**config.mk**
```make
export PLATFORM = asap7
export DESIGN_NAME = block_accumulator
export DESIGN_NICKNAME = d
export VERILOG_FILES = /design/src/rtl/block_accumulator.sv
export SDC_FILE = /design/constraint.sdc
export NUM_CORES = 1
export LEC_CHECK = 0
export ABC_AREA = 1
export CAP_MARGIN = 0
export CORE_ASPECT_RATIO = 1.4
export CORE_UTILIZATION = 25
export CORNER = BC
export CTS_BUF_LIST = BUFx8_ASAP7_75t_R
export CTS_CLUSTER_DIAMETER = 15
export DETAILED_ROUTE_END_ITERATION = 7
export DONT_BUFFER_PORTS = 1
export PLACE_DENSITY_LB_ADDON = 0.12
export SYNTH_ARGS = -nofsm -noshare
export SYNTH_HDL_FRONTEND = slang
export SYNTH_SLANG_ARGS = --single-unit
```
**constraint.sdc**
```tcl
# times in ps, capacitances in fF
create_clock -name CLK -period 300 [get_ports CLK]
set_input_delay 60 -clock CLK [delete_from_list [all_inputs] [get_ports CLK]]
set_output_delay 60 -clock CLK [all_outputs]
set_load 5 [all_outputs]
```
**src/rtl/block_accumulator.sv**
```systemverilog
// block_accumulator: reduces one streamed block of 32-bit products to a sum and a max.
// Optional max tracking is built only when BLOCK_ACCUMULATOR_MAX_EN is defined.
module block_accumulator #(
  parameter int BLOCK_LEN = 64,
  parameter int TIMEOUT   = 256
) (
  input  logic        CLK,
  input  logic        rst,
  input  logic        EN_start,
  output logic        RDY_start,
  output logic        EN_blockRead,
  input  logic        VALID_memVal,
  input  logic [31:0] memVal_data,
  output logic        VALID_result,
  output logic [37:0] result_sum,
  output logic [31:0] result_max,
  output logic        ERR_timeout
);

  localparam int CW = (BLOCK_LEN > 1) ? $clog2(BLOCK_LEN) : 1;
  localparam int IW = $clog2(TIMEOUT + 1);
  localparam logic [CW-1:0] LAST_WORD  = CW'(BLOCK_LEN - 1);
  localparam logic [IW-1:0] IDLE_LIMIT = IW'(TIMEOUT - 1);

  typedef enum logic [1:0] {
    IDLE,
    REQ,
    COLLECT,
    DONE
  } state_t;

  state_t state;
  state_t state_nxt;

  logic [CW-1:0] word_cnt;
  logic [IW-1:0] idle_cnt;
  logic [37:0]   acc_sum;
  logic [37:0]   sum_q;
  logic          valid_q;
  logic          err_q;

  logic take_word;
  logic last_word;
  logic timed_out;

  assign take_word = (state == COLLECT) && VALID_memVal;
  assign last_word = take_word && (word_cnt == LAST_WORD);
  assign timed_out = (state == COLLECT) && !VALID_memVal
                     && (idle_cnt == IDLE_LIMIT);

  // Handshake outputs are forced low during the reset cycle itself.
  assign RDY_start    = (state == IDLE) && !rst;
  assign EN_blockRead = (state == REQ) && !rst;
  assign VALID_result = valid_q;
  assign ERR_timeout  = err_q;
  assign result_sum   = sum_q;

  always_ff @(posedge CLK) begin
    if (rst) begin
      state <= IDLE;
    end else begin
      state <= state_nxt;
    end
  end

  always_comb begin
    state_nxt = state;
    unique case (state)
      IDLE: begin
        if (EN_start) begin
          state_nxt = REQ;
        end
      end
      REQ: begin
        state_nxt = COLLECT;
      end
      COLLECT: begin
        if (last_word) begin
          state_nxt = DONE;
        end else if (timed_out) begin
          state_nxt = IDLE;
        end
      end
      DONE: begin
        state_nxt = IDLE;
      end
      default: begin
        state_nxt = IDLE;
      end
    endcase
  end

  always_ff @(posedge CLK) begin
    if (rst) begin
      word_cnt <= '0;
      idle_cnt <= '0;
      acc_sum  <= '0;
      sum_q    <= '0;
      valid_q  <= 1'b0;
      err_q    <= 1'b0;
    end else begin
      valid_q <= 1'b0;
      err_q   <= 1'b0;
      unique case (state)
        REQ: begin
          word_cnt <= '0;
          idle_cnt <= '0;
          acc_sum  <= '0;
        end
        COLLECT: begin
          if (take_word) begin
            acc_sum  <= acc_sum + {6'd0, memVal_data};
            word_cnt <= word_cnt + 1'b1;
            idle_cnt <= '0;
          end else begin
            idle_cnt <= idle_cnt + 1'b1;
          end
          if (timed_out) begin
            err_q <= 1'b1;
          end
        end
        DONE: begin
          sum_q   <= acc_sum;
          valid_q <= 1'b1;
        end
        default: begin
        end
      endcase
    end
  end

`ifdef BLOCK_ACCUMULATOR_MAX_EN
  logic [31:0] acc_max;
  logic [31:0] max_q;

  assign result_max = max_q;

  // Strict compare: an equal word leaves the running max alone.
  always_ff @(posedge CLK) begin
    if (rst) begin
      acc_max <= '0;
      max_q   <= '0;
    end else begin
      unique case (state)
        REQ: begin
          acc_max <= '0;
        end
        COLLECT: begin
          if (take_word && (memVal_data > acc_max)) begin
            acc_max <= memVal_data;
          end
        end
        DONE: begin
          max_q <= acc_max;
        end
        default: begin
        end
      endcase
    end
  end
`else
  assign result_max = '0;
`endif

endmodule

```
# After elaboration in Yosys (flattened, before gate mapping)
# Cells that the tools add are included.
[totals]
regBits = 95
inputBits = 36
out_inout_bits = 74
word_cells = 44
[classes]
addsub = 3
n_eq_ne = 8
n_mux = 12
bitwise_logic = 1
reduce_logical = 13
[ops]
columns = ["op", "n"]
rows = [
  ["38-bit one-hot mux with 2 select lines", 1],
  ["38-bit by 32-bit adder with 38-bit output", 1],
  ["38-bit 2-to-1 mux", 1],
  ["9-bit one-hot mux with 2 select lines", 1],
  ["6-bit one-hot mux with 2 select lines", 1],
  ["9-bit by 1-bit adder with 9-bit output (second input constant)", 1],
  ["9-bit by 8-bit equality test with 1-bit output (second input constant)", 1],
  ["9-bit 2-to-1 mux", 1],
  ["2-bit one-hot mux with 4 select lines", 1],
  ["6-bit by 1-bit adder with 6-bit output (second input constant)", 1],
  ["6-bit equality test (second input constant)", 1],
  ["1-bit logical AND", 6],
  ["2-bit 2-to-1 mux", 3],
  ["6-bit 2-to-1 mux", 1],
  ["2-bit equality test (second input constant)", 2],
  ["2-bit != test (second input constant)", 2],
  ["2-bit AND reduction", 2],
  ["3-bit != test (second input constant)", 1],
  ["2-bit by 1-bit equality test with 1-bit output (second input constant)", 1],
  ["1-bit zero test", 2],
  ["2-bit zero test", 1],
  ["1-bit 2-to-1 mux", 2],
  ["2-bit nonzero test", 1],
  ["2-bit OR reduction", 1],
  ["1-bit inverter", 1],
]

# Depth between registers and ports, before layout
# Gate-level depths: netlist (run 1).
[depth]
word_depth = 6
depth_mapped = 13
mapped_depth_nobuf = 13

# Least setup slack after synthesis (run 1)
# Ideal clock, no wire load.
[synth_timing]
kind = "input-to-reg"
startpoint = "in memVal_data[0]"
endpoint = "reg acc_sum[34]"
setup_ps = 15.4
t_arrival_ps = 230.5
required_ps = 284.6
slack_ps = 54.1
path_stages = 13
n_path_buf = 0
path_cell_list = "INVx1 -> NOR2x1 -> FAx1 -> INVx1 -> OAI21x1 -> AOI21x1 -> NAND2x2 -> AOI21x1 -> OAI21x1 -> AOI21x1 -> NAND2x2 -> AND2x4 -> NOR2x2"
[synth_between]
elab_chain_cells = 3
[synth_rtl]
columns = ["element", "line", "source"]
rows = [
  ["from (decl)", "13", "input logic [31:0] memVal_data,"],
  ["38-bit by 32-bit adder with 38-bit output", "112", "acc_sum <= acc_sum + {6'd0, memVal_data};"],
  ["38-bit 2-to-1 mux", "111", "if (take_word) begin"],
  ["38-bit one-hot mux with 2 select lines", "104", "unique case (state)"],
  ["to (signal assigned)", "112", ""],
  ["to (decl)", "37", "logic [37:0] acc_sum;"],
]
# Every way passes these cells. The select of a mux whose other input is x is not followed.
# A chain may end at the register's enable or synchronous reset.

# Worst setup path in the final report (run 1)
[layout_timing]
startpoint = "reg acc_sum[1]"
endpoint = "reg acc_sum[34]"
[layout_between]
elab_chain_cells = 3
[layout_rtl]
columns = ["element", "line"]
rows = [
  ["38-bit by 32-bit adder with 38-bit output", "112"],
  ["38-bit 2-to-1 mux", "111"],
  ["38-bit one-hot mux with 2 select lines", "104"],
]
# Every way passes these cells. The select of a mux whose other input is x is not followed.

==> run_results.csv, run 1 <==
group,metric,value,unit
outcome,status,"finished clean",
drt,vias,6824,
floorplan,dieArea,496,sq um
synth,synth_cell_type_count,42,
clocking,cts-root-buf,"BUFx8",
synth,yosys_register_bits,95,
grt,overflow,0,
placed_design,port_buffers,0,
layout,num-fill-cells,1926,
sta,worst_pin_slew,112,ps
synth,syn_avg_cell_area,0.113,sq um
sta,max_freq,3950,MHz
setup_path,critPathSlowestCell,"DFFHQNx1",
setup_path,worstSetupPathType,"register to register",
setup_path,slowest_delay,56,ps
layout,area_delta_synth_final,5.77,%
setup_path,end_kind,"register",
floorplan,dieHeight,26.0,um
floorplan,fp.dieW,19.1,um
synth,yosys-top-cells-area,"DFFHQNx1 (27%), NAND2x1 (8.0%), AOI21x1 (7.3%)",
synth,synthFlopType,"DFFHQNx1",
synth,yosysWarnings,1,
sta,max-slew-margin-rel,65.0,%
sta,finClkSkew,3.28,ps
setup_path,arrival,290,ps
job,cap_violations,0,
layout,diodes,0,
sta,timing.final.crit_period,253,ps
clocking,htree_levels,3,
setup_path,critPathLaunchType,"register",
sta,setup_tns,0,ps
drt,drt-wirelength-per-cell,2.35,um
clocking,postCtsSetupRepairBufs,0,
min_path,hold_class,"primary input to register",
synth,ys_async_sr_fraction,0,%
drt,vias_per_cell,6.28,
floorplan,start_util,25.3,%
clocking,cts_buffers,9,
drt,wl,2.55,mm
clocking,cts_tree,"built",
placed_design,dp_slack,37.0,ps
power_and_ir_drop,design_power_total,0.00134,W
setup_path,path_cells,"INVx2 -> FAx1 -> INVx1 -> OAI21x1 -> AOI21x1 -> NAND2x2 -> AOI21x1 -> OAI21x1 -> AOI21x1 -> NAND2x2 -> AND2x4 -> NOR2x2",
synth,synth-seq-area-share,27.0,%
floorplan,core_area,405,sq um
power_and_ir_drop,power.leakage,73.0,nW
setup_path,crit_top_cell,"AOI21x1",
layout,fin_nets,942,
grt,grt_use_total,6.37,%
power_and_ir_drop,ir_drop,0.00280,V
drt,drtIter0Drc,54,
clocking,insertion_delay,45,ps
drt,post-route-drc-count,0,
floorplan,io_pins,110,
setup_path,path_buf_inv,2,
clocking,clkSinkCount,95,
setup_path,worstPathMaxFanout,5,
synth,syn_inst,909,
synth,synth_area,103,sq um
sta,grt_setup_unrepaired,"no",
clocking,clk_pin_slew,18,ps
sta,finalHoldViolCount,0,
floorplan,rows,88,
sta,finalWorstSetupSlack,46.8,ps
grt,grt_pass1_wl,3.81,mm
synth,synth_top_cell_area_share,27.0,%
clocking,postCtsHoldBufs,0,
sta,finalSetupViolCount,0,
grt,grt_max_degree,41,
layout,layout-drive-gt1-share,26.2,%
clocking,cts_resized,0,
placed_design,finalWeightedCongestion,0.552,
placed_design,dpl.hpwl,2.06,mm
sta,drv_slew,0,
grt,first_global_vias,6675,
power_and_ir_drop,power_density,12300,nW/um^2
setup_path,cp_data_required_time,337,ps
synth,synth_top_area_cell,"DFFHQNx1",
clocking,clk_path_buf_depth,2,
sta,fin_crit_sh,84.4,%
drt,firstDrtPassIters,3,
drt,final_antenna_net_count,0,
setup_path,crit_family,"compound AO/OA/AOI/OAI gates",
==> power by group <==
group	switching (W)	internal [W]	leakage, nW	total (W)
Sequential	0.0000230	0.000528	15.6	0.000551
Combinational	0.000273	0.000143	55.4	0.000417
Clock	0.000214	0.000157	2.00	0.000372
Total	0.000511	0.000829	73.0	0.00134
==> kinds of logic (layout without fill, tap and decap cells) <==
group | after synthesis | in the layout | share of synthesized area (%)
buffers and inverters | 215 | 185 | 11.1
xor gates and xnor gates | 37 | 37 | 5.81
and+or+nand+nor | 284 | 284 | 26.1
AOI/OAI and AO/OA | 267 | 267 | 28.6
other | 1 | 32 | 0.0426
DFF | 95 | 95 | 27.0
adders and majority gates | 10 | 10 | 1.35
==> synthesized netlist by cell type (13+ instances only) <==
cell type	number
AOI21x1	64
AND3x1	25
INVx1	152
XOR2x2	13
AND2x2	48
AO21x1	37
XNOR2x2	22
NOR2x1	71
OA21x2	73
DFFHQNx1	95
AO32x1	15
BUFx2	51
OAI21x1	63
NAND2x1	94
NOR2x2	15
==> worst reg2reg max path, stage delays in order, from the launching register on <==
cell	delay [ps]
DFFHQNx1	56
INVx2	18
FAx1	29
INVx1	16
OAI21x1	13
AOI21x1	19
NAND2x2	13
AOI21x1	14
OAI21x1	10
AOI21x1	19
NAND2x2	13
AND2x4	18
NOR2x2	6
==> per-stage QoR <==
step	instances	cell area, sq um	util [%]	hold slack (ps)
detailed placement	1070	106	26.1	36.7
finish	1086	108	26.8	8.65
floorplan	940	104	-	35.1
global placement	1070	106	26.1	36.1
CTS	1086	108	26.8	4.39
global route	1086	108	26.8	5.18
==> sequential cells by signal (all words and copies together), names as in the netlist <==
name	cells
word_cnt	6
ERR_timeout	1
VALID_result	1
idle_cnt	9
state	2
acc_sum	38
result_sum	38
==> cell type report <==
type	instances	area [sq um]	area share [%]
clock buffer	9	1.57	1.45
clock inverter	7	1.20	1.10
inverter	161	7.22	6.65
multi-input combinational	598	63.5	58.5
sequential	95	27.7	25.5
tap	176	5.13	4.73
tie	32	1.40	1.29
timing repair buffer	8	0.816	0.753
==> per-layer routing <==
layer  up-vias  share of wire, %  global-route usage, %  wire length, um
M7           -                 0                      0                0
M1        2832                 -                      -                -
M6           0                 0                      0                0
M4          54               7.7                   2.59              196
M5           0               4.3                   2.40              110
M3         203                51                   13.5             1300
M2        3735                37                   12.4              948
==> layout by cell type (no fill, tap or decap), types with 3 or more instances in the layout <==
cell and count:
AND2x2 48, AND2x4 3, AND3x1 25, AO21x1 37, AO32x1 15, AOI21x1 64, BUFx3 6, BUFx8 9
DFFHQNx1 95, INVx1 152, INVx2 8, MAJx2 9, NAND2x1 94, NAND2x2 8, NOR2x1 71, NOR2x2 15
OA211x2 3, OA21x2 73, OAI21x1 63, OAI22x1 8, OR2x2 7, OR4x1 3, TIELOx1 32, XNOR2x2 22
XOR2x2 13
==> final timing paths <==
check,start,endpoint,slack (ps),cells past startpoint
max reg2reg,acc_sum[1],acc_sum[34],47,12
min reg2reg,result_sum[21],result_sum[21],37,1
max,acc_sum[1],acc_sum[34],47,12
min,rst,state[1],9,1
No activity file was read; power rests on OpenSTA's default activity.
==> inputs of run 2 (changes only) <==
- clock period: 300 -> 230 ps (I/O delays scaled with it)
==> run 2 against run 1 <==
- clock skew down 0.12 ps
- critical path depth decreased by 1
- power rose by 33%
- critical endpoint is now acc_sum[30]
- largest cell class unchanged
==> run_results.csv, run 2 (same netlist as run 1, synthesis figures left out) <==
group,metric,value,unit
drt,highest_layer,"M5",
grt,grt_max_degree,29,
clocking,insertion_delay,45,ps
layout,num-fill-cells,1973,
setup_path,crit_top_cell,"OAI21x1",
drt,routed-wl-m3,1.29,mm
drt,drtIter0Drc,104,
clocking,clk_pin_slew,17,ps
setup_path,critPathLaunchType,"register",
placed_design,place_area,110,sq um
drt,drt-wirelength-per-cell,2.24,um
layout,layout-drive-gt1-share,30.3,%
setup_path,worstSetupPathType,"register to register",
outcome,status,"finished clean",
drt,wl_m2,973,um
layout,diodes,0,
setup_path,rr_worst_depth,11,
drt,final_antenna_net_count,0,
setup_path,slowest_delay,45,ps
placed_design,dpl.hpwl,2.12,mm
sta,finalHoldViolCount,0,
drt,wl,2.54,mm
grt,grt_use_total,6.44,%
layout,multi_input_area,63.5,sq um
setup_path,path_cells,"NOR2x2 -> FAx1 -> BUFx3 -> NOR2x1 -> OAI21x1 -> OAI21x1 -> AOI21x1 -> OAI21x1 -> AOI21x1 -> OAI21x1 -> OAI21x1",
sta,max_freq,4560,MHz
setup_path,arrival,255,ps
grt,first_global_vias,6925,
min_path,hp-start,"rst",
clocking,clk_path_buf_depth,2,
grt,overflow,0,
min_path,whs_endpoint,"result_sum[34]",
setup_path,reg2reg_slack,11,ps
setup_path,end_kind,"register",
setup_path,reg2reg_to,"acc_sum[30]",
clocking,cts-root-buf,"BUFx8",
min_path,holdPathStages,2,
layout,final_cell_mix,"INVx1 (149), DFFHQNx1 (95), NAND2x1 (94)",
placed_design,finalWeightedCongestion,0.561,
sta,max-slew-margin-rel,79.5,%
floorplan,fp.dieW,19.1,um
clocking,cts_tree,"built",
clocking,cts_buffers,9,
sta,drv_slew,0,
floorplan,dieArea,496,sq um
floorplan,io_pins,110,
floorplan,core_area,405,sq um
drt,vias_per_cell,6.15,
setup_path,r2r_start,"acc_sum[0]",
drt,wl_m4,171,um
sta,worst_pin_slew,65.6,ps
layout,area_delta_synth_final,10.1,%
min_path,hold_class,"primary input to register",
job,cap_violations,0,
power_and_ir_drop,power.leakage,78.5,nW
drt,firstDrtPassIters,4,
floorplan,start_util,25.3,%
layout,regArea,27.7,sq um
setup_path,cp_data_required_time,266,ps
layout,layout_commonest_cell,"INVx1",
power_and_ir_drop,ir_drop,0.00332,V
layout,final_area,113,sq um
clocking,clkSinkCount,95,
setup_path,worstPathMaxFanout,4,
sta,fin_crit_sh,95.4,%
placed_design,port_buffers,0,
grt,grt_pass1_wl,3.86,mm
floorplan,rows,88,
drt,post-route-drc-count,0,
sta,timing.final.crit_period,219,ps
sta,finClkSkew,3.17,ps
sta,whs,5.10,ps
layout,fin_nets,990,
clocking,htree_levels,3,
sta,finalSetupViolCount,0,
power_and_ir_drop,design_power_total,0.00178,W
drt,vias,6970,
setup_path,critPathSlowestCell,"DFFHQNx1",
floorplan,dieHeight,26.0,um
power_and_ir_drop,power_density,15800,nW/um^2
## run 2: cell count changes in the layout (fill, tap and decap cells not counted), sizes merged
cell / change
BUF: +48
CKINVDC: +1
INV: -1
## run 2: critical path: cells and delay by family (launching register included)
kind                     cells  cell delay (ps)
adder cells (fa/ha/maj)      1               21
AO/OA/AOI/OAI                7               98
AND/OR/NAND/NOR              2               22
buffers and inverters        1               19
flip-flops                   1               45
## run 2: cell type report
cell class | count | area share (%)
timing repair buffer | 56 | 4.43
clock inverter | 7 | 1.20
sequential | 95 | 24.5
tie | 32 | 1.24
inverter | 161 | 6.44
clock buffer | 9 | 1.39
multi-input combinational | 598 | 56.2
tap | 176 | 4.54
## run 2: worst max path at each step
stage / start / cells past startpoint / to
after floorplan: acc_sum[1] / 13 / acc_sum[34]
after global placement: memVal_data[0] / 13 / acc_sum[34]
after detailed placement: memVal_data[0] / 13 / acc_sum[33]
after CTS: acc_sum[0] / 12 / acc_sum[33]
after global routing: acc_sum[0] / 11 / acc_sum[30]
final: acc_sum[0] / 11 / acc_sum[30]
## run 2: routing by layer
layer / track usage (%) / up-vias
M4: 2.21 / 55
M7: 0 / -
M3: 13.8 / 198
M6: 0 / 0
M1: - / 2928
M2: 12.7 / 3789
M5: 2.62 / 0
## run 2: power breakdown
| part | switching [W] | leakage [nW] | internal [W] |
|---|---|---|---|
| Sequential | 0.0000232 | 15.6 | 0.000689 |
| Clock | 0.000279 | 1.99 | 0.000205 |
| Combinational | 0.000371 | 60.9 | 0.000218 |
## run 2: timing repair
action / 4_1_cts / 5_1_grt
endpoints found under the setup margin: 0 / 4
hold endpoints to repair: 2 / 0
gates resized for setup: 0 / 2
setup buffers: 0 / 2
hold buffers: 1 / 0
## run 2: stage by stage
stage          std cells  setup TNS [ps]  utilization [%]  worst slack (ps)
2_1_floorplan        940           -1.52                -            -0.865
3_3_place_gp        1115           -2.06             27.1             -1.04
3_5_place_dp        1115           -3.43             27.1             -1.76
4_1_cts             1132               0             27.8              5.59
5_1_grt             1134         -0.0377             27.9           -0.0377
6_report            1134               0             27.9              10.6
==> inputs of run 3 (changes only) <==
- ABC_AREA: 1 -> not set
==> run 3 against run 2 <==
- the flow now finishes with violations (negative setup slack)
- clock power shrank 5.6%
- sequential cell count is the same
- non-clock buffer count grew 105
- power shrank 3.5%
- die area shrank 3.6%
- core utilization grew 2.5 points
- largest cell class unchanged
- largest power group unchanged
- highest routed layer unchanged
==> run_results.csv, run 3 <==
group,metric,value,unit
outcome,status,"complete, but fails checks",
outcome,violations,"negative setup slack",
sta,finClkSkew,3.74,ps
job,cap_violations,0,
clocking,clkSinkCount,95,
drt,vias,7386,
layout,final_util,30.3,%
drt,firstDrtPassIters,6,
power_and_ir_drop,power.leakage,90.7,nW
synth,synth_top_cell_area_share,28.1,%
layout,layout-drive-gt1-share,44.9,%
min_path,hp-start,"rst",
placed_design,finalWeightedCongestion,0.559,
synth,ys_top_cells_by_count,"INVx1 (102), DFFHQNx1 (95), NAND2x1 (76)",
layout,num-fill-cells,1886,
grt,grt_use_total,6.53,%
floorplan,dieArea,478,sq um
floorplan,start_util,25.3,%
layout,fin_nets,1013,
placed_design,dp_cells,1122,
clocking,clk_pin_slew,16,ps
synth,synth_area,98.5,sq um
clocking,cts_buffers,9,
sta,grt_setup_unrepaired,"yes",
floorplan,io_pins,110,
power_and_ir_drop,power_density,14600,nW/um^2
layout,layout_commonest_cell,"BUFx3",
clocking,cts_tree,"built",
setup_path,r2r_start,"acc_sum[0]",
drt,drt-wirelength-per-cell,2.20,um
drt,vias_per_cell,6.41,
synth,synth_top_area_cell,"DFFHQNx1",
min_path,hold_class,"primary input to register",
synth,yosysWarnings,1,
clocking,htree_levels,3,
layout,final_cell_mix,"BUFx3 (145), INVx1 (104), DFFHQNx1 (94)",
synth,ys_async_sr_fraction,0,%
clocking,insertion_delay,46,ps
drt,final_antenna_net_count,0,
sta,max_freq,3500,MHz
setup_path,worstPathMaxFanout,3,
sta,finalWorstSetupSlack,-55.7,ps
sta,finalSetupViolCount,31,
synth,yosysMostFrequentCell,"INVx1",
floorplan,core_area,389,sq um
sta,drv_slew,0,
sta,worst_pin_slew,73.1,ps
layout,area_delta_synth_final,19.6,%
floorplan,fp.dieW,18.8,um
drt,post-route-drc-count,0,
floorplan,dieHeight,25.5,um
grt,grt_pass1_wl,3.78,mm
synth,yosys-top-cells-area,"DFFHQNx1 (28%), NAND2x1 (6.8%), AND2x2 (6.5%)",
setup_path,critPathLaunchType,"register",
synth,synthFlopType,"DFFHQNx1",
placed_design,port_buffers,0,
sta,fin_crit_sh,124,%
power_and_ir_drop,ir_drop,0.00327,V
setup_path,cp_data_required_time,267,ps
grt,overflow,0,
sta,whs,8.48,ps
synth,synth_cell_type_count,43,
synth,yosys_register_bits,95,
sta,setup_tns,-1077,ps
floorplan,rows,86,
setup_path,end_kind,"register",
power_and_ir_drop,design_power_total,0.00172,W
synth,synth-seq-area-share,28.1,%
synth,syn_avg_cell_area,0.118,sq um
sta,timing.final.crit_period,286,ps
sta,max-slew-margin-rel,77.1,%
grt,first_global_vias,6981,
layout,diodes,0,
sta,finalHoldViolCount,0,
drt,wl,2.53,mm
setup_path,critPathLaunch,"acc_sum[0]",
setup_path,arrival,323,ps
setup_path,worstSetupPathType,"register to register",
clocking,clk_path_buf_depth,2,
synth,syn_inst,836,
placed_design,dpl.hpwl,2.02,mm
drt,drtIter0Drc,140,
clocking,cts-root-buf,"BUFx8",
layout,instances_no_fill,1153,
setup_path,reg2reg_slack,-56,ps
grt,grt_max_degree,31,
## run 3: worst paths after layout
check / end / cells after the start
hold / removal: ERR_timeout / 2
setup / recovery: acc_sum[30] / 13
setup reg to reg: acc_sum[30] / 13
hold reg to reg: word_cnt[1] / 2
## run 3: critical path, stage by stage (launching register included)
cell and delay (ps):
DFFHQNx1 40, INVx1 11, AND2x2 18, FAx1 19, INVx1 11, MAJx2 21, MAJx2 22, AO22x2 23
AO211x2 20, AO21x2 22, AO21x1 18, XNOR2x2 22, AO21x1 14, OA21x2 15
## run 3: area by class of cell
cell class	count	area [sq um]	area share [%]
Multi-Input combinational cell	572	61.7	52.4
Sequential cell	95	27.7	23.5
Timing Repair Buffer	161	14.9	12.7
Tap cell	172	5.02	4.26
Inverter	105	4.68	3.97
Clock buffer	9	1.57	1.34
Tie cell	32	1.40	1.19
Clock inverter	7	0.802	0.681
## run 3: what timing repair did
action	4_1_cts	5_1_grt
pin swaps	39	29
gates cloned	0	0
setup buffers	9	6
endpoints found under the hold margin	6	0
hold buffers	1	0
endpoints found under the setup margin	31	31
resized for setup	8	0
## run 3: per-layer routing
layer | wire length, um | global-route usage [%] | share of wire [%]
M7 | 0 | 0 | 0
M6 | 0 | 0 | 0
M4 | 175 | 2.26 | 6.9
M3 | 1300 | 14.1 | 51
M5 | 112 | 2.52 | 4.4
M2 | 949 | 12.8 | 37
## run 3: cell families (layout without fill, tap and decap cells)
logic type	Yosys count	count (layout)	synth area share, %
AOI/OAI and AO/OA	221	221	25.4
adders and majority gates	20	20	2.74
other	1	32	0.0444
xor gates and xnor gates	57	57	9.34
buffers and inverters	168	282	9.42
and+or+nand+nor	274	274	24.9
DFF	95	95	28.1
## run 3: per-stage QoR
| step | cell area (sq um) | setup slack [ps] |
|---|---|---|
| after floorplan | 100 | -62.3 |
| after global placement | 114 | -63.1 |
| after detailed placement | 114 | -64.8 |
| after CTS | 117 | -59.1 |
| after global routing | 118 | -64.3 |
| final | 118 | -55.7 |
## run 3: where the power goes
part           switching [W]  leakage, nW  internal (W)
sequential         0.0000216         15.7      0.000668
clock               0.000261         1.81      0.000197
combinational       0.000278         73.2      0.000298
